Note: the PDK is modified. The flow below ran on ASAP7 with modified .lib files, in which the cells' delays, pin capacitances and power were randomly rescaled. The results are therefore not those of the original ASAP7. The other PDK files (.lef, .gds, wire RC) are unchanged.

File: src/rtl/pcs_10g_slip_ctrl_if.sv
// Signal bundle between block sync / gearbox and the slip controller.
// The master side drives the sync status; the slave side is the controller.
interface pcs_10g_slip_ctrl_if;
  logic       enable;
  logic       rx_valid;
  logic       slip_req;
  logic       block_lock;
  logic       hi_ber;
  logic       gb_slip;
  logic       sync_hold;
  logic       rx_restart;
  logic       align_fail;
  logic       link_up;
  logic [6:0] slip_count;
  logic [7:0] fail_count;

  modport master (
    output enable, rx_valid, slip_req, block_lock, hi_ber,
    input  gb_slip, sync_hold, rx_restart, align_fail, link_up, slip_count, fail_count
  );

  modport slave (
    input  enable, rx_valid, slip_req, block_lock, hi_ber,
    output gb_slip, sync_hold, rx_restart, align_fail, link_up, slip_count, fail_count
  );
endinterface

File: src/rtl/pcs_10g_slip_ctrl.sv
// Alignment sequencer: rate-limits gearbox slips, bounds the search to one
// rotation with an RX restart on failure, and qualifies link_up after lock.
module pcs_10g_slip_ctrl #(
  parameter int SLIP_HOLDOFF  = 4,
  parameter int MAX_SLIPS     = 66,
  parameter int LINK_UP_DELAY = 16,
  parameter int RESTART_LEN   = 8
) (
  input  logic                 clk,
  input  logic                 rst,
  pcs_10g_slip_ctrl_if.slave   bus
);

  typedef enum logic [2:0] {IDLE, SEARCH, HOLDOFF, LOCKED, RESTART} state_t;

  localparam logic [3:0] HOLD_LOAD    = 4'(SLIP_HOLDOFF);
  localparam logic [6:0] SLIP_LAST    = 7'(MAX_SLIPS - 1);
  localparam logic [7:0] GOOD_TARGET  = 8'(LINK_UP_DELAY);
  localparam logic [7:0] RESTART_LOAD = 8'(RESTART_LEN);

  state_t     state, state_n;
  logic [3:0] hold_cnt, hold_n;
  logic [7:0] good_cnt, good_n;
  logic [7:0] restart_cnt, restart_n;
  logic [6:0] slip_q, slip_n;
  logic [7:0] fail_q, fail_n;
  logic       gb_slip_q, gb_slip_n;
  logic       sync_hold_q, sync_hold_n;
  logic       rx_restart_q, rx_restart_n;
  logic       align_fail_q, align_fail_n;
  logic       link_up_q, link_up_n;

  always_ff @(posedge clk or posedge rst) begin
    if (rst) begin
      state        <= IDLE;
      hold_cnt     <= '0;
      good_cnt     <= '0;
      restart_cnt  <= '0;
      slip_q       <= '0;
      fail_q       <= '0;
      gb_slip_q    <= 1'b0;
      sync_hold_q  <= 1'b0;
      rx_restart_q <= 1'b0;
      align_fail_q <= 1'b0;
      link_up_q    <= 1'b0;
    end else begin
      state        <= state_n;
      hold_cnt     <= hold_n;
      good_cnt     <= good_n;
      restart_cnt  <= restart_n;
      slip_q       <= slip_n;
      fail_q       <= fail_n;
      gb_slip_q    <= gb_slip_n;
      sync_hold_q  <= sync_hold_n;
      rx_restart_q <= rx_restart_n;
      align_fail_q <= align_fail_n;
      link_up_q    <= link_up_n;
    end
  end

  // Every output is computed here one cycle ahead so it leaves a flop.
  always_comb begin
    state_n      = state;
    hold_n       = hold_cnt;
    good_n       = good_cnt;
    restart_n    = restart_cnt;
    slip_n       = slip_q;
    fail_n       = fail_q;
    gb_slip_n    = 1'b0;
    align_fail_n = 1'b0;
    sync_hold_n  = sync_hold_q;
    rx_restart_n = rx_restart_q;
    link_up_n    = link_up_q;

    if (!bus.enable) begin
      state_n      = IDLE;
      sync_hold_n  = 1'b0;
      rx_restart_n = 1'b0;
      link_up_n    = 1'b0;
      slip_n       = '0;
    end else begin
      case (state)
        IDLE: state_n = SEARCH;

        SEARCH: begin
          if (bus.block_lock) begin
            state_n = LOCKED;
            good_n  = '0;
          end else if (bus.slip_req && slip_q == SLIP_LAST) begin
            state_n      = RESTART;
            align_fail_n = 1'b1;
            rx_restart_n = 1'b1;
            restart_n    = RESTART_LOAD;
            slip_n       = '0;
            if (fail_q != 8'hFF) fail_n = fail_q + 8'd1;
          end else if (bus.slip_req) begin
            state_n     = HOLDOFF;
            gb_slip_n   = 1'b1;
            sync_hold_n = 1'b1;
            slip_n      = slip_q + 7'd1;
            hold_n      = HOLD_LOAD;
          end
        end

        // Only real blocks count toward settling; idle cycles do not.
        HOLDOFF: begin
          sync_hold_n = 1'b1;
          if (bus.rx_valid) begin
            if (hold_cnt == 4'd1) begin
              state_n     = SEARCH;
              sync_hold_n = 1'b0;
            end else begin
              hold_n = hold_cnt - 4'd1;
            end
          end
        end

        LOCKED: begin
          if (!bus.block_lock) begin
            state_n   = SEARCH;
            link_up_n = 1'b0;
            slip_n    = '0;
            good_n    = '0;
          end else if (bus.hi_ber) begin
            good_n    = '0;
            link_up_n = 1'b0;
          end else if (bus.rx_valid && good_cnt != GOOD_TARGET) begin
            good_n = good_cnt + 8'd1;
            if (good_n == GOOD_TARGET) link_up_n = 1'b1;
          end
        end

        RESTART: begin
          if (restart_cnt == 8'd1) begin
            state_n      = SEARCH;
            rx_restart_n = 1'b0;
          end else begin
            restart_n = restart_cnt - 8'd1;
          end
        end

        default: state_n = IDLE;
      endcase
    end
  end

  assign bus.gb_slip    = gb_slip_q;
  assign bus.sync_hold  = sync_hold_q;
  assign bus.rx_restart = rx_restart_q;
  assign bus.align_fail = align_fail_q;
  assign bus.link_up    = link_up_q;
  assign bus.slip_count = slip_q;
  assign bus.fail_count = fail_q;

endmodule

File: src/flat_wrapper.sv
// flat-port wrapper written by rule: the top's interface ports become plain ports
module pcs_10g_slip_ctrl_flat 
#(
  parameter int SLIP_HOLDOFF  = 4,
  parameter int MAX_SLIPS     = 66,
  parameter int LINK_UP_DELAY = 16,
  parameter int RESTART_LEN   = 8
)
  (clk, rst, bus_enable, bus_rx_valid, bus_slip_req, bus_block_lock, bus_hi_ber, bus_gb_slip, bus_sync_hold, bus_rx_restart, bus_align_fail, bus_link_up, bus_slip_count, bus_fail_count);
  pcs_10g_slip_ctrl_if bus_i ();
  input  logic clk;
  input  logic rst;
  input wire logic [$bits(bus_i.enable)-1:0] bus_enable;
  input wire logic [$bits(bus_i.rx_valid)-1:0] bus_rx_valid;
  input wire logic [$bits(bus_i.slip_req)-1:0] bus_slip_req;
  input wire logic [$bits(bus_i.block_lock)-1:0] bus_block_lock;
  input wire logic [$bits(bus_i.hi_ber)-1:0] bus_hi_ber;
  output wire logic [$bits(bus_i.gb_slip)-1:0] bus_gb_slip;
  output wire logic [$bits(bus_i.sync_hold)-1:0] bus_sync_hold;
  output wire logic [$bits(bus_i.rx_restart)-1:0] bus_rx_restart;
  output wire logic [$bits(bus_i.align_fail)-1:0] bus_align_fail;
  output wire logic [$bits(bus_i.link_up)-1:0] bus_link_up;
  output wire logic [$bits(bus_i.slip_count)-1:0] bus_slip_count;
  output wire logic [$bits(bus_i.fail_count)-1:0] bus_fail_count;
  assign bus_i.enable = bus_enable;
  assign bus_i.rx_valid = bus_rx_valid;
  assign bus_i.slip_req = bus_slip_req;
  assign bus_i.block_lock = bus_block_lock;
  assign bus_i.hi_ber = bus_hi_ber;
  assign bus_gb_slip = bus_i.gb_slip;
  assign bus_sync_hold = bus_i.sync_hold;
  assign bus_rx_restart = bus_i.rx_restart;
  assign bus_align_fail = bus_i.align_fail;
  assign bus_link_up = bus_i.link_up;
  assign bus_slip_count = bus_i.slip_count;
  assign bus_fail_count = bus_i.fail_count;
  pcs_10g_slip_ctrl #(.SLIP_HOLDOFF(SLIP_HOLDOFF), .MAX_SLIPS(MAX_SLIPS), .LINK_UP_DELAY(LINK_UP_DELAY), .RESTART_LEN(RESTART_LEN)) u_core (.clk(clk), .rst(rst), .bus(bus_i));
endmodule
File: config.mk
export PLATFORM = asap7
export DESIGN_NAME = pcs_10g_slip_ctrl_flat
export DESIGN_NICKNAME = d
export VERILOG_FILES = /design/src/rtl/pcs_10g_slip_ctrl_if.sv /design/src/rtl/pcs_10g_slip_ctrl.sv /design/src/flat_wrapper.sv
export SDC_FILE = /design/constraint.sdc
export NUM_CORES = 1
export LEC_CHECK = 0
export BC_NLDM_LIB_FILES = /design/modified/asap7sc7p5t_AO_RVT_FF_nldm_211120.lib /design/modified/asap7sc7p5t_INVBUF_RVT_FF_nldm_220122.lib /design/modified/asap7sc7p5t_OA_RVT_FF_nldm_211120.lib /design/modified/asap7sc7p5t_SIMPLE_RVT_FF_nldm_211120.lib /design/modified/asap7sc7p5t_SEQ_RVT_FF_nldm_220123.lib
export BUFFER_PORTS_ARGS = -buffer_cell BUFx2_ASAP7_75t_R
export CORE_ASPECT_RATIO = 2
export CORE_UTILIZATION = 50
export CORNER = BC
export CTS_CLUSTER_DIAMETER = 15
export DETAILED_ROUTE_END_ITERATION = 16
export PLACE_DENSITY = 0.75
export SETUP_SLACK_MARGIN = 2.0
export SLEW_MARGIN = 0
export SYNTH_ARGS = -nofsm -noshare
export SYNTH_HDL_FRONTEND = slang
export SYNTH_SLANG_ARGS = --single-unit
File: constraint.sdc
# times in ps, capacitances in fF
create_clock -name clk -period 246 [get_ports clk]
set_clock_uncertainty 10 [all_clocks]
set_input_delay 12.3 -clock clk [delete_from_list [all_inputs] [get_ports clk]]
set_output_delay 12.3 -clock clk [all_outputs]
set_load 1 [all_outputs]
File: asap7_excerpts/config.mk
# From asap7/config.mk (excerpt)
# The design's config.mk overrides what is set with ?=.
export DONT_USE_CELLS          = *x1p*_ASAP7* *xp*_ASAP7*
export DONT_USE_CELLS          += SDF* ICG*
export IO_PLACER_H             ?= M4
export IO_PLACER_V             ?= M5
export MIN_ROUTING_LAYER       ?= M2
export MIN_CLK_ROUTING_LAYER   ?= M4
export MAX_ROUTING_LAYER       ?= M7
File: asap7_excerpts/tech.lef
# From asap7/lef/asap7_tech_1x_201209.lef (excerpt)
LAYER M1
  TYPE ROUTING ;
  DIRECTION VERTICAL ;
  PITCH 0.036 ;
  WIDTH 0.018 ;
END M1
LAYER M2
  TYPE ROUTING ;
  DIRECTION HORIZONTAL ;
  WIDTH 0.018 ;
  PITCH 0.045 0.036 ;
END M2
LAYER M3
  TYPE ROUTING ;
  DIRECTION VERTICAL ;
  PITCH 0.036 ;
  WIDTH 0.018 ;
END M3
LAYER M4
  TYPE ROUTING ;
  DIRECTION HORIZONTAL ;
  PITCH 0.048 ;
  WIDTH 0.024 ;
END M4
LAYER M5
  TYPE ROUTING ;
  DIRECTION VERTICAL ;
  PITCH 0.048 ;
  WIDTH 0.024 ;
END M5
LAYER M6
  TYPE ROUTING ;
  DIRECTION HORIZONTAL ;
  PITCH 0.064 ;
  WIDTH 0.032 ;
END M6
LAYER M7
  TYPE ROUTING ;
  DIRECTION VERTICAL ;
  PITCH 0.064 ;
  WIDTH 0.032 ;
  TYPE ROUTING ;
  DIRECTION VERTICAL ;
END M7
# From asap7/lef/asap7sc7p5t_28_R_1x_220121a.lef (excerpt)
SITE asap7sc7p5t
  CLASS CORE ;
  SIZE 0.054 BY 0.270 ;
END asap7sc7p5t
File: asap7_excerpts/setRC.tcl
# From asap7/setRC.tcl (excerpt)
# kohm/um and fF/um, for estimates until the routed wires are extracted.
set_layer_rc -layer M2 -resistance 4.62311E-02 -capacitance 1.84542E-01
set_layer_rc -layer M3 -resistance 3.63251E-02 -capacitance 1.53955E-01
set_layer_rc -layer M4 -resistance 2.03083E-02 -capacitance 1.89434E-01
set_layer_rc -layer M5 -resistance 1.93005E-02 -capacitance 1.71593E-01
set_layer_rc -layer M6 -resistance 1.18619E-02 -capacitance 1.76146E-01
set_layer_rc -layer M7 -resistance 1.25311E-02 -capacitance 1.47030E-01
set_wire_rc -signal -resistance 3.23151E-02 -capacitance 1.73323E-01
set_wire_rc -clock -resistance 5.13971E-02 -capacitance 1.44549E-01
File: asap7_excerpts/modified/cells.lib
/* modified .lib: these are not the original PDK's values */
/* Excerpt of the modified library that the flow read. Cells: for some kinds of gate, the type with
   the most total area after synthesis of run 1. It also covers part of the worst setup path after
   layout of run 1. Some of that path's arcs have their delay table, with only the index points near
   the path's slews and loads. Of an arc's conditions, only those that set its delay on the path are
   kept. The other tables are samples, cut to their first index points. All files have the units and
   conditions of the first. Other cells, attributes and tables are omitted. */
/* /design/modified/asap7sc7p5t_AO_RVT_FF_nldm_211120.lib (modified) */
library (asap7sc7p5t_AO_RVT_FF_nldm_211120) {
  delay_model : table_lookup;
  capacitive_load_unit (1,ff);
  leakage_power_unit : "1pW";
  time_unit : "1ps";
  voltage_unit : "1V";
  nom_voltage : 0.77;
  lu_table_template (delay_template_7x7_x1) {
    variable_1 : input_net_transition;
    variable_2 : total_output_net_capacitance;
  }
  power_lut_template (power_template_7x7_x1) {
    variable_1 : input_transition_time;
    variable_2 : total_output_net_capacitance;
  }
  cell (AO21x1_ASAP7_75t_R) {
    area : 0.08748;
    leakage_power () {
      value : 51.6695;
    }
    pin (Y) {
      direction : output;
      function : "(A1 * A2) + (B)";
      timing () {
        related_pin : "A1";
        timing_sense : positive_unate;
        timing_type : combinational;
        cell_rise (delay_template_7x7_x1) {
          index_1 ("5, 10, 20");
          index_2 ("0.72, 1.44, 2.88");
          values ( \
            "10.5827, 12.535, 16.0319", \
            "11.3363, 13.2917, 16.7839", \
            "12.5839, 14.5751, 18.1045" \
          );
        }
      }
      internal_power () {
        related_pin : "B";
        when : "(!A1 * !A2)";
        rise_power (power_template_7x7_x1) {
          index_1 ("5, 10, 20");
          index_2 ("0.72, 1.44");
          values ( \
            "0.189336, 0.198243", \
            "0.180245, 0.187574", \
            "0.174922, 0.181566" \
          );
        }
      }
    }
    pin (A1) {
      direction : input;
      capacitance : 0.595208;
      rise_capacitance : 0.595208;
      fall_capacitance : 0.587133;
    }
    pin (A2) {
      direction : input;
      capacitance : 0.608806;
      rise_capacitance : 0.608806;
      fall_capacitance : 0.608641;
    }
    pin (B) {
      direction : input;
      capacitance : 0.609084;
      rise_capacitance : 0.601745;
      fall_capacitance : 0.609084;
    }
  }
}
/* /design/modified/asap7sc7p5t_INVBUF_RVT_FF_nldm_220122.lib (modified) */
library (asap7sc7p5t_INVBUF_RVT_FF_nldm_211120) {
  lu_table_template (delay_template_7x7_x1) {
    variable_1 : input_net_transition;
    variable_2 : total_output_net_capacitance;
  }
  cell (BUFx3_ASAP7_75t_R) {
    area : 0.08748;
    pin (Y) {
      direction : output;
      function : "A";
      timing () {
        related_pin : "A";
        timing_sense : positive_unate;
        timing_type : combinational;
        cell_rise (delay_template_7x7_x1) {
          index_1 ("10, 20, 40");
          index_2 ("1.44, 2.88");
          values ( \
            "11.9463, 13.4476", \
            "14.4012, 15.9205", \
            "17.6513, 19.2269" \
          );
        }
      }
    }
    pin (A) {
      direction : input;
      capacitance : 0.651902;
      rise_capacitance : 0.651764;
      fall_capacitance : 0.651902;
    }
  }
  cell (BUFx6f_ASAP7_75t_R) {
    area : 0.1458;
    leakage_power () {
      value : 93.9348;
    }
    pin (Y) {
      direction : output;
      function : "A";
    }
    pin (A) {
      direction : input;
      capacitance : 1.25317;
      rise_capacitance : 1.25317;
      fall_capacitance : 1.24984;
    }
  }
  cell (INVx1_ASAP7_75t_R) {
    area : 0.04374;
    leakage_power () {
      value : 13.0465;
    }
    pin (Y) {
      direction : output;
      function : "!A";
    }
    pin (A) {
      direction : input;
      capacitance : 0.656367;
      rise_capacitance : 0.656331;
      fall_capacitance : 0.656367;
    }
  }
  cell (INVx4_ASAP7_75t_R) {
    area : 0.08748;
    pin (Y) {
      direction : output;
      function : "!A";
      timing () {
        related_pin : "A";
        timing_sense : negative_unate;
        timing_type : combinational;
        cell_rise (delay_template_7x7_x1) {
          index_1 ("20, 40, 80");
          index_2 ("2.88, 5.76");
          values ( \
            "12.0487, 16.3572", \
            "15.967, 21.659", \
            "21.4007, 29.1744" \
          );
        }
      }
    }
    pin (A) {
      direction : input;
      capacitance : 2.48957;
      rise_capacitance : 2.48957;
      fall_capacitance : 2.48603;
    }
  }
}
/* /design/modified/asap7sc7p5t_OA_RVT_FF_nldm_211120.lib (modified) */
library (asap7sc7p5t_OA_RVT_FF_nldm_211120) {
  lu_table_template (delay_template_7x7_x1) {
    variable_1 : input_net_transition;
    variable_2 : total_output_net_capacitance;
  }
  cell (OAI21x1_ASAP7_75t_R) {
    area : 0.11664;
    leakage_power () {
      value : 45.7873;
    }
    pin (Y) {
      direction : output;
      function : "(!A1 * !A2) + (!B)";
      timing () {
        related_pin : "A1";
        timing_sense : negative_unate;
        timing_type : combinational;
        cell_rise (delay_template_7x7_x1) {
          index_1 ("5, 10");
          index_2 ("0.72, 1.44, 2.88");
          values ( \
            "11.6649, 14.5963, 20.2679", \
            "13.9682, 16.8536, 22.5426" \
          );
        }
      }
    }
    pin (A1) {
      direction : input;
      capacitance : 1.1029;
      rise_capacitance : 1.1029;
      fall_capacitance : 1.09018;
    }
    pin (A2) {
      direction : input;
      capacitance : 0.960239;
      rise_capacitance : 0.959073;
      fall_capacitance : 0.960239;
    }
    pin (B) {
      direction : input;
      capacitance : 1.22721;
      rise_capacitance : 1.22666;
      fall_capacitance : 1.22721;
    }
  }
}
/* /design/modified/asap7sc7p5t_SIMPLE_RVT_FF_nldm_211120.lib (modified) */
library (asap7sc7p5t_SIMPLE_RVT_FF_nldm_250407) {
  lu_table_template (delay_template_7x7) {
    variable_1 : input_net_transition;
    variable_2 : total_output_net_capacitance;
  }
  power_lut_template (power_template_7x7) {
    variable_1 : input_transition_time;
    variable_2 : total_output_net_capacitance;
  }
  cell (AND2x4_ASAP7_75t_R) {
    area : 0.1458;
    pin (Y) {
      direction : output;
      function : "(A * B)";
      timing () {
        related_pin : "A";
        timing_sense : positive_unate;
        timing_type : combinational;
        cell_rise (delay_template_7x7) {
          index_1 ("10, 20");
          index_2 ("2.88, 5.76");
          values ( \
            "13.4691, 15.6932", \
            "14.9835, 17.2207" \
          );
        }
      }
    }
    pin (A) {
      direction : input;
      capacitance : 1.17342;
      rise_capacitance : 1.17342;
      fall_capacitance : 1.14991;
    }
    pin (B) {
      direction : input;
      capacitance : 1.13079;
      rise_capacitance : 1.12878;
      fall_capacitance : 1.13079;
    }
  }
  cell (AND3x1_ASAP7_75t_R) {
    area : 0.08748;
    cell_leakage_power : 32.886;
    leakage_power () {
      value : 32.886;
    }
    pin (Y) {
      direction : output;
      function : "(A * B * C)";
      internal_power () {
        related_pin : "C";
        rise_power (power_template_7x7) {
          index_1 ("5, 10, 20");
          index_2 ("0.72, 1.44");
          values ( \
            "0.387474, 0.397996", \
            "0.376048, 0.386457", \
            "0.365448, 0.372257" \
          );
        }
      }
    }
    pin (A) {
      direction : input;
      capacitance : 0.679455;
      rise_capacitance : 0.678519;
      fall_capacitance : 0.679455;
    }
    pin (B) {
      direction : input;
      capacitance : 0.636945;
      rise_capacitance : 0.636945;
      fall_capacitance : 0.625327;
    }
    pin (C) {
      direction : input;
      capacitance : 0.671234;
      rise_capacitance : 0.671234;
      fall_capacitance : 0.658817;
    }
  }
  cell (NAND2x1_ASAP7_75t_R) {
    area : 0.08748;
    pin (Y) {
      direction : output;
      function : "(!A) + (!B)";
      timing () {
        related_pin : "A";
        timing_sense : negative_unate;
        timing_type : combinational;
        cell_fall (delay_template_7x7) {
          index_1 ("5, 10");
          index_2 ("1.44, 2.88");
          values ( \
            "6.09384, 8.58831", \
            "6.96318, 9.4911" \
          );
        }
      }
    }
    pin (A) {
      direction : input;
      capacitance : 1.18688;
      rise_capacitance : 1.18688;
      fall_capacitance : 1.14984;
    }
    pin (B) {
      direction : input;
      capacitance : 1.1886;
      rise_capacitance : 1.18683;
      fall_capacitance : 1.1886;
    }
  }
  cell (NAND3x1_ASAP7_75t_R) {
    area : 0.16038;
    cell_leakage_power : 56.7648;
    leakage_power () {
      value : 56.7648;
    }
    pin (Y) {
      direction : output;
      function : "(!A) + (!B) + (!C)";
    }
    pin (A) {
      direction : input;
      capacitance : 1.56275;
      rise_capacitance : 1.5579;
      fall_capacitance : 1.56275;
    }
    pin (B) {
      direction : input;
      capacitance : 1.52016;
      rise_capacitance : 1.52016;
      fall_capacitance : 1.47079;
    }
    pin (C) {
      direction : input;
      capacitance : 1.46675;
      rise_capacitance : 1.46675;
      fall_capacitance : 1.41208;
    }
  }
  cell (NOR2x1_ASAP7_75t_R) {
    area : 0.08748;
    cell_leakage_power : 35.3221;
    leakage_power () {
      value : 35.3221;
    }
    pin (Y) {
      direction : output;
      function : "(!A * !B)";
      timing () {
        related_pin : "A";
        timing_sense : negative_unate;
        timing_type : combinational;
        cell_rise (delay_template_7x7) {
          index_1 ("5, 10, 20");
          index_2 ("0.72, 1.44, 2.88");
          values ( \
            "7.34494, 9.38989, 13.3896", \
            "8.66425, 10.7745, 14.7941", \
            "10.3639, 12.8799, 17.3464" \
          );
        }
      }
    }
    pin (A) {
      direction : input;
      capacitance : 1.20928;
      rise_capacitance : 1.16855;
      fall_capacitance : 1.20928;
    }
    pin (B) {
      direction : input;
      capacitance : 1.22565;
      rise_capacitance : 1.22565;
      fall_capacitance : 1.22348;
    }
  }
  cell (OR3x1_ASAP7_75t_R) {
    area : 0.08748;
    cell_leakage_power : 29.1227;
    leakage_power () {
      value : 29.1227;
    }
    pin (Y) {
      direction : output;
      function : "(A) + (B) + (C)";
      timing () {
        related_pin : "C";
        timing_sense : positive_unate;
        timing_type : combinational;
        cell_fall (delay_template_7x7) {
          index_1 ("5, 10");
          index_2 ("1.44, 2.88");
          values ( \
            "23.431, 27.9032", \
            "24.3585, 28.8296" \
          );
        }
      }
    }
    pin (A) {
      direction : input;
      capacitance : 0.627547;
      rise_capacitance : 0.627547;
      fall_capacitance : 0.626368;
    }
    pin (B) {
      direction : input;
      capacitance : 0.58866;
      rise_capacitance : 0.577402;
      fall_capacitance : 0.58866;
    }
    pin (C) {
      direction : input;
      capacitance : 0.620417;
      rise_capacitance : 0.607836;
      fall_capacitance : 0.620417;
    }
  }
  cell (TIEHIx1_ASAP7_75t_R) {
    area : 0.04374;
    cell_leakage_power : 0.553501;
    leakage_power () {
      value : 0.553501;
    }
    pin (H) {
      direction : output;
      function : "1";
    }
  }
  cell (XNOR2x1_ASAP7_75t_R) {
    area : 0.17496;
    cell_leakage_power : 64.885;
    leakage_power () {
      value : 64.885;
    }
    pin (Y) {
      direction : output;
      function : "(A * B) + (!A * !B)";
      timing () {
        related_pin : "B";
        timing_sense : positive_unate;
        timing_type : combinational;
        when : "A";
        cell_rise (delay_template_7x7) {
          index_1 ("5, 10");
          index_2 ("0.72, 1.44");
          values ( \
            "21.0536, 23.1793", \
            "22.4138, 24.533" \
          );
        }
      }
    }
    pin (A) {
      direction : input;
      capacitance : 1.74847;
      rise_capacitance : 1.70204;
      fall_capacitance : 1.74847;
    }
    pin (B) {
      direction : input;
      capacitance : 1.76721;
      rise_capacitance : 1.75235;
      fall_capacitance : 1.76721;
    }
  }
}
/* /design/modified/asap7sc7p5t_SEQ_RVT_FF_nldm_220123.lib (modified) */
library (asap7sc7p5t_SEQ_RVT_FF_nldm_220123) {
  lu_table_template (delay_template_7x7) {
    variable_1 : input_net_transition;
    variable_2 : total_output_net_capacitance;
  }
  power_lut_template (passive_power_template_7x1) {
    variable_1 : input_transition_time;
  }
  cell (DFFASRHQNx1_ASAP7_75t_R) {
    area : 0.37908;
    leakage_power () {
      value : 83.8952;
    }
    pin (QN) {
      direction : output;
      function : "IQN";
      timing () {
        related_pin : "CLK";
        timing_sense : non_unate;
        timing_type : rising_edge;
        cell_rise (delay_template_7x7) {
          index_1 ("20, 40");
          index_2 ("2.88, 5.76, 11.52");
          values ( \
            "64.1872, 76.4795, 97.4267", \
            "69.1761, 81.4676, 102.406" \
          );
        }
      }
    }
    pin (CLK) {
      direction : input;
      capacitance : 0.548436;
      rise_capacitance : 0.548436;
      fall_capacitance : 0.548224;
      internal_power () {
        when : "(!D * !RESETN * !SETN * !QN)";
        rise_power (passive_power_template_7x1) {
          index_1 ("5, 10, 20");
          values ( \
            "0.284325, 0.280211, 0.276226" \
          );
        }
      }
    }
    pin (D) {
      direction : input;
      capacitance : 0.679538;
      rise_capacitance : 0.679538;
      fall_capacitance : 0.676357;
    }
    pin (RESETN) {
      direction : input;
      capacitance : 0.875171;
      rise_capacitance : 0.875171;
      fall_capacitance : 0.87233;
    }
    pin (SETN) {
      direction : input;
      capacitance : 1.26926;
      rise_capacitance : 1.2667;
      fall_capacitance : 1.26926;
    }
    ff (IQN,IQNN) {
      clear : "!SETN";
      clocked_on : "CLK";
      next_state : "!D";
      preset : "!RESETN";
    }
  }
}
The following results are with the modified .lib, not the original.
; ---- Use of the excerpt's cells after synthesis of run 1
[synth_cells_by_type]
columns = lib_cell, n, area_um2
row1 = DFFASRHQNx1, 43, 16.300
row2 = AND3x1, 25, 2.187
row3 = AO21x1, 25, 2.187
row4 = OR3x1, 25, 2.187
row5 = OAI21x1, 15, 1.750
row6 = INVx1, 32, 1.400
row7 = XNOR2x1, 5, 0.875
row8 = NAND3x1, 5, 0.802
row9 = BUFx6f, 5, 0.729
row10 = NAND2x1, 7, 0.612
row11 = NOR2x1, 7, 0.612
row12 = BUFx3, 3, 0.262
row13 = INVx4, 2, 0.175
row14 = AND2x4, 1, 0.146
row15 = TIEHIx1, 1, 0.044
row16 = types not in the excerpt (22), 104, 11.897
row17 = all cells, 305, 42.165

; ---- Slew, load and delay along the final worst setup path of run 1
; Extracted parasitics: loads include the wires, and delays are computed at the effective capacitance, not at the whole load.
[layout_launch]
path_kind = reg2reg
launch_clock_arrival_ps = 39.9
[layout_path_arcs]
columns = lib_cell, pins, edge_in_out, wire_delay_in_ps, in_slew_ps, fanout, output_load_fF, cell_delay_ps, out_arrival_ps
row1 = DFFASRHQNx1, CLK -> QN, rise -> rise, 0.0, 20.2, 4, 2.93, 64.4, 104.3
row2 = BUFx3, A -> Y, rise -> rise, 0.2, 35.4, 2, 2.12, 17.6, 122.1
row3 = NAND2x1, A -> Y, rise -> fall, 0.3, 7.9, 2, 1.71, 7.0, 129.4
row4 = OR3x1, C -> Y, fall -> fall, 0.1, 9.8, 3, 2.19, 26.6, 156.1
row5 = OR4x2, D -> Y, fall -> fall, 0.1, 17.3, 4, 4.93, 42.3, 198.4
row6 = INVx4, A -> Y, fall -> rise, 0.5, 23.5, 4, 4.02, 14.3, 213.2
row7 = AND2x4, A -> Y, rise -> rise, 0.6, 18.0, 2, 3.18, 14.8, 228.6
row8 = XNOR2x1, B -> Y, rise -> rise, 0.3, 8.4, 1, 0.88, 22.4, 251.4
[layout_path_end]
t_arrival_ps = 251.5
t_required_ps = 258.7
slack_ps = 7.2

The following results are with the modified .lib, not the original.
==> results.py, run 1 <==
metrics = {
    "status": {
        "status": "finished clean",
    },
    "timing": {
        "period_share_pct": 97.06,
        "post-route-worst-setup-slack_ps": 7.222,
        "totalNegativeSetupSlack_ps": 0,
        "timing_worst_slew_pin_value_ps": 69.32,
        "timing_hold_violations_final": 0,
        "min_period_ps": 238.8,
        "grt_setup_unrepaired": "false",
        "setup_viol": 0,
        "timing.slew.headroom_pct": 78.34,
        "maxClockFrequency_mhz": 4188,
        "maxSlewViolCount": 0,
    },
    "die": {
        "die_area_sq_um": 127.3,
        "initial_utilization_pct": 51.71,
        "core-area_sq_um": 81.55,
        "rows": 47,
        "die_height_um": 14.99,
        "io_pins": 27,
        "chipWidth_um": 8.493,
    },
    "synthesis": {
        "yosys_warnings": 1,
        "netlist_instances": 305,
        "main_combinational_cell_family_by_area_after_synthesis": "simple AND/OR/NAND/NOR gates",
        "synth-seq-area-share_pct": 38.66,
        "netlist.top_cell.by_area": "DFFASRHQNx1",
        "synth-simple-area-share_pct": 26.21,
        "synth-xor-area-share_pct": 2.075,
        "synth.distinct_cells": 37,
        "synth.avg_cell_area_sq_um": 0.1382,
        "synth-adder-area-share_pct": 0,
        "ys_seq_elements": 43,
        "synth_compound_area_share_pct": 23.62,
        "netlist_top_cells_area": "DFFASRHQNx1 39%, AND3x1 5.2%, AO21x1 5.2%",
        "synth_area_sq_um": 42.17,
        "synth.top_cell.area_share_pct": 38.66,
    },
    "setup_path": {
        "timing_worst_setup_path_type": "reg -> reg",
        "startpoint": "u_core.state[1]",
        "cp-end-kind": "flip-flop",
        "worst-r2r-cell-count": 7,
        "worstSetupStartpointType": "flip-flop",
        "ff2ff_setup_slack_ps": 7,
        "timing.critical_path.arrival_ps": 251,
        "r2r-start": "u_core.state[1]",
        "worst-path-max-fanout": 4,
        "reg2reg_to": "u_core.bus.fail_count[0]",
        "worst-endpoint-required_ps": 259,
    },
    "pwr": {
        "p_total_mw": 0.6015,
        "power.leakage_nw": 13.94,
        "vdd.ir_drop.worst_mv": 4.212,
        "cellPowerDensity_mw_per_mm2": 11390,
    },
    "final_layout": {
        "drive_gt1_share_pct": 35.15,
        "fillCellCount": 442,
        "antenna-diode-count": 0,
        "fin_nets": 427,
        "stdcell_area_sq_um": 52.79,
        "area_growth_syn_to_layout_pct": 25.21,
    },
    "clock_network": {
        "ctsResizeCount": 0,
        "clk_pin_slew_ps": 20,
        "clock_tree.htree_level_count": 2,
        "worst_skew_pair.late_latency_ps": 40,
        "tritoncts.num_buffers": 5,
        "clockBufferDepth": 2,
        "clockRootBuffer": "BUFx4",
        "cts_tree": "done",
        "cts.sinks": 43,
    },
    "route": {
        "viasPerCell": 6.381,
        "wire_per_inst_um": 1.761,
        "wirelength_um": 907,
        "drt_first_iter_violations": 79,
        "drt-pass1-iter-count": 4,
        "dr_total_vias": 3286,
        "antenna_violating_nets_post_route": 0,
        "drc_errors": 0,
    },
    "placement": {
        "place_area_sq_um": 50.51,
        "finalWeightedCongestion": 0.5699,
        "dp_slack_ps": 11.99,
        "detailed_place_hpwl_um": 720.2,
        "placement.io_buffers": 26,
    },
    "min_path": {
        "timing.hold.worst.class": "in -> reg",
        "hold_path.startpoint": "bus_rx_valid",
        "worst_hold_path.num_cells": 5,
        "worst_hold_path.endpoint": "u_core.hold_cnt[1]",
    },
    "grt": {
        "grt_max_degree": 31,
        "wire_length_of_the_first_global_routing_pass_um": 1455,
        "track_usage_pct": 9.138,
        "globalRouteOverflowTotal": 0,
        "via_count_of_the_first_global_routing_pass": 3162,
    },
    "run": {
        "cap_violations": 0,
    },
}
-- how the worst max path moves through the flow --
stage	slack, ps	endpoint
final	7	u_core.bus.fail_count[0]
after detailed placement	12	u_core.bus.link_up
after global routing	3	u_core.bus.fail_count[0]
after floorplan	5	u_core.restart_cnt[0]
after global placement	14	u_core.bus.link_up
after CTS	7	u_core.bus.link_up
-- flip-flops by register name, indices dropped and copies added, names as in the netlist, 3 cells and up --
| name | flops |
|---|---|
| u_core.restart_cnt | 8 |
| u_core.good_cnt | 8 |
| u_core.bus.slip_count | 7 |
| u_core.hold_cnt | 4 |
| u_core.state | 3 |
| u_core.bus.fail_count | 8 |
-- placed cells by master, fill, tap and decap left out, drive strengths merged --
master	n
AND2	10
AND3	25
AND4	9
AND5	5
AO21	25
AO211	4
AO31	4
AO32	2
AOI21	9
AOI211	3
AOI22	2
BUF	84
CKINVDC	1
DFFASRHQN	43
INV	47
NAND2	7
NAND3	5
NOR2	7
OA21	11
OA211	8
OAI21	15
OR2	7
OR3	26
OR4	11
OR5	3
TIEHI	43
XNOR2	5
-- per-stage QoR --
| step | hold slack (ps) | util, % | instances |
|---|---|---|---|
| 6_report | 2.640 | 64.74 | 515 |
| 2_1_floorplan | 5.754 | - | 347 |
| 3_5_place_dp | 11.74 | 61.93 | 490 |
| 3_3_place_gp | 11.17 | 61.93 | 490 |
| 5_1_grt | 2.656 | 64.74 | 515 |
| 4_1_cts | 1.391 | 64.42 | 512 |
-- synth_stat cells --
cell,n
AND2x2,9
AND2x4,1
AND3x1,25
AND4x1,9
AND5x1,5
AO211x2,4
AO21x1,25
AO31x2,4
AO32x1,2
AOI211x1,3
AOI21x1,9
AOI22x1,2
BUFx2,3
BUFx3,3
BUFx4f,1
BUFx6f,5
CKINVDCx6p67,1
DFFASRHQNx1,43
INVx1,32
INVx2,8
INVx3,3
INVx4,2
NAND2x1,7
NAND3x1,5
NOR2x1,7
OA211x2,8
OA21x2,11
OAI21x1,15
OR2x2,7
OR3x1,25
OR3x2,1
OR4x1,10
OR4x2,1
OR5x1,2
OR5x2,1
TIEHIx1,1
XNOR2x1,5
-- critical path: stages (launching register included) --
cell and delay, ps:
DFFASRHQNx1 64, BUFx3 18, NAND2x1 7, OR3x1 27, OR4x2 42, INVx4 14
AND2x4 15, XNOR2x1 22
-- timing repair --
action / 4_1_cts / 5_1_grt
hold buffers: 14 / 0
hold endpoints to repair: 20 / 0
setup buffers: 0 / 3
endpoints found under the setup margin: 0 / 3
-- report_power, final --
part	leakage, nW	internal, mW	switching [mW]
Combinational	11.5	0.111	0.0990
Sequential	2.11	0.179	0.0197
Clock	0.307	0.0921	0.101
-- layout make-up --
cell class                      instances  area, sq um  share of cell area (%)
Clock buffer                            6       0.8311                   1.574
Clock inverter                          2       0.1750                  0.3314
Inverter                               46        2.624                   4.971
Multi-Input combinational cell        203        21.88                   41.45
Sequential cell                        43        16.30                   30.88
Tap cell                               94        2.741                   5.192
Tie cell                               43        1.881                   3.563
Timing Repair Buffer                   78        6.357                   12.04
-- per-layer routing --
| metal | global-route usage [%] | vias to the layer above | wire (um) | share of wire [%] |
|---|---|---|---|---|
| M1 | - | 1262 | - | - |
| M3 | 23.25 | 144 | 573 | 63 |
| M7 | 0 | - | 0 | 0 |
| M5 | 2.477 | 0 | 23 | 2.5 |
| M4 | 1.895 | 27 | 50 | 5.5 |
| M2 | 15.53 | 1853 | 260 | 29 |
| M6 | 0 | 0 | 0 | 0 |
-- kinds of logic after synthesis --
group | Yosys count
buffers and inverters | 58
XOR/XNOR | 5
AO/OA/AOI/OAI | 83
flip-flops | 43
other | 1
AND/OR/NAND/NOR | 115
Note: power is estimated with default switching activity, not from simulation.
==> inputs of run 2 (changes only) <==
--- a/config.mk
+++ b/config.mk
@@ -5,9 +5,9 @@
 export SDC_FILE = /design/constraint.sdc
 export NUM_CORES = 1
 export LEC_CHECK = 0
+export ABC_CLOCK_PERIOD_IN_PS = 246
 export BC_NLDM_LIB_FILES = /design/modified/asap7sc7p5t_AO_RVT_FF_nldm_211120.lib /design/modified/asap7sc7p5t_INVBUF_RVT_FF_nldm_220122.lib /design/modified/asap7sc7p5t_OA_RVT_FF_nldm_211120.lib /design/modified/asap7sc7p5t_SIMPLE_RVT_FF_nldm_211120.lib /design/modified/asap7sc7p5t_SEQ_RVT_FF_nldm_220123.lib
 export BUFFER_PORTS_ARGS = -buffer_cell BUFx2_ASAP7_75t_R
-export CORE_ASPECT_RATIO = 2
 export CORE_UTILIZATION = 50
 export CORNER = BC
 export CTS_CLUSTER_DIAMETER = 15
The following results are with the modified .lib, not the original.
==> run 2 against run 1 <==
  * Critical path type unchanged
  * Sequential cell count unchanged
  * Total power shrank 2.1%
  * Combinational power is essentially flat
  * Critical endpoint unchanged
==> results.py, run 2 (synthesis gave the netlist of run 1 again) <==
metrics = {
    "die": {
        "rows": 33,
        "io_pins": 27,
        "chipWidth_um": 11.18,
        "die_height_um": 11.18,
        "die_area_sq_um": 125.1,
        "core-area_sq_um": 81.31,
        "initial_utilization_pct": 51.86,
    },
    "clock_network": {
        "worst_skew_pair.late_latency_ps": 39,
        "clockRootBuffer": "BUFx2",
        "tritoncts.num_buffers": 5,
        "cts_tree": "done",
        "cts.sinks": 43,
        "clockBufferDepth": 2,
        "clock_tree.htree_level_count": 2,
        "clk_pin_slew_ps": 32,
    },
    "timing": {
        "period_share_pct": 96.93,
        "maxClockFrequency_mhz": 4194,
        "timing_hold_violations_final": 0,
        "maxSlewViolCount": 0,
        "timing.slew.headroom_pct": 68.75,
        "fin_worst_hold_slack_ps": 0.7818,
        "totalNegativeSetupSlack_ps": 0,
        "timing_worst_slew_pin_value_ps": 100.0,
        "setup_viol": 0,
        "grt_setup_unrepaired": "false",
        "min_period_ps": 238.4,
    },
    "grt": {
        "globalRouteOverflowTotal": 0,
        "track_usage_pct": 8.581,
        "grt_max_degree": 44,
        "wire_length_of_the_first_global_routing_pass_um": 1401,
        "via_count_of_the_first_global_routing_pass": 2990,
    },
    "final_layout": {
        "drive_gt1_share_pct": 35.32,
        "most_frequent_standard_cell_in_the_layout_excluding_fill_and_tap_cells": "BUFx2",
        "fin_nets": 425,
        "fillCellCount": 433,
        "multi_input_area_sq_um": 21.90,
        "area_growth_syn_to_layout_pct": 23.03,
        "register_area_sq_um": 16.30,
        "antenna-diode-count": 0,
        "final_cell_mix": "46 x BUFx2, 43 x DFFASRHQNx1, 43 x TIEHIx1",
    },
    "setup_path": {
        "worst-path-buf-inv": 2,
        "timing.critical_path.arrival_ps": 252,
        "path_delay_family": "simple AND/OR/NAND/NOR gates",
        "slowest_stage": "DFFASRHQNx1",
        "worst-endpoint-required_ps": 260,
        "critical_path.cell_chain": "BUFx6f -> NAND2x1 -> OR3x1 -> OR4x2 -> INVx4 -> AND2x4 -> XNOR2x1",
        "cp-end-kind": "flip-flop",
        "timing_worst_setup_path_type": "reg -> reg",
        "worstSetupStartpointType": "flip-flop",
        "worst-path-max-fanout": 8,
        "slowest_delay_ps": 66,
    },
    "pwr": {
        "power.leakage_nw": 13.75,
        "cellPowerDensity_mw_per_mm2": 11360,
        "p_total_mw": 0.5892,
        "vdd.ir_drop.worst_mv": 3.869,
    },
    "placement": {
        "finalWeightedCongestion": 0.5655,
        "detailed_place_hpwl_um": 645.2,
        "placement.io_buffers": 26,
    },
    "route": {
        "drt-pass1-iter-count": 3,
        "drt_first_iter_violations": 72,
        "antenna_violating_nets_post_route": 0,
        "routedLengthm2_um": 300,
        "wire_per_inst_um": 1.738,
        "drc_errors": 0,
        "m3WireLength_um": 441,
        "routed-wl-m4_um": 83,
        "dr_total_vias": 3296,
        "highest_layer": "M5",
        "wirelength_um": 843,
        "viasPerCell": 6.796,
    },
    "run": {
        "cap_violations": 0,
    },
    "min_path": {
        "timing.hold.worst.class": "in -> reg",
    },
    "status": {
        "status": "finished clean",
    },
}
[run 2: layout make-up]
cell class,instances,share of cell area (%)
Timing Repair Buffer,76,11.78
Clock buffer,6,1.321
Multi-Input combinational cell,203,42.21
Tie cell,43,3.626
Inverter,46,5.087
Clock inverter,2,0.8432
Sequential cell,43,31.42
Tap cell,66,3.710
[run 2: path summary, 6_finish.rpt]
kind                                             to          startpoint  slack (ps)  cells after the start
min in group asynchronous  u_core.bus.fail_count[4]                 rst           5                      6
min reg2reg                      u_core.bus.link_up  u_core.bus.link_up          41                      1
max reg2reg                u_core.bus.fail_count[0]     u_core.state[2]           8                      7
max in group asynchronous  u_core.bus.slip_count[5]                 rst         185                      6
max                        u_core.bus.fail_count[0]     u_core.state[2]           8                      7
min                              u_core.hold_cnt[1]        bus_rx_valid         0.8                      5
[run 2: through the flow]
step,util [%],setup WS (ps),cell area (sq um),instances
2_1_floorplan,-,4.568,44.00,347
3_3_place_gp,60.93,14.21,49.54,461
3_5_place_dp,60.93,13.70,49.54,461
4_1_cts,63.65,7.756,51.76,484
5_1_grt,63.80,2.405,51.88,485
6_report,63.80,7.560,51.88,485
[run 2: timing repair]
action | CTS | global route
setup buffers | 0 | 1
setup endpoints to repair | 0 | 5
hold buffers | 15 | 0
hold endpoints to repair | 50 | 0
resized for setup | 0 | 2
[run 2: worst register-to-register path: cells and delay by family (launching register included)]
kind | cells | stage delay [ps]
xor gates and xnor gates | 1 | 22
buffers and inverters | 2 | 34
DFF | 1 | 66
and+or+nand+nor | 4 | 92
[run 2: routing by layer]
layer	track usage, %	vias up
M5	1.652	0
M1	-	1261
M6	0	0
M7	0	-
M2	19.47	1813
M3	17.98	201
M4	2.532	21
[run 2: power by group]
group	leakage [nW]	total [mW]	internal (mW)	switching (mW)
sequential	2.11	0.199	0.179	0.0198
combinational	11.4	0.208	0.109	0.0989
clock	0.268	0.182	0.0753	0.107
total	13.8	0.589	0.364	0.226
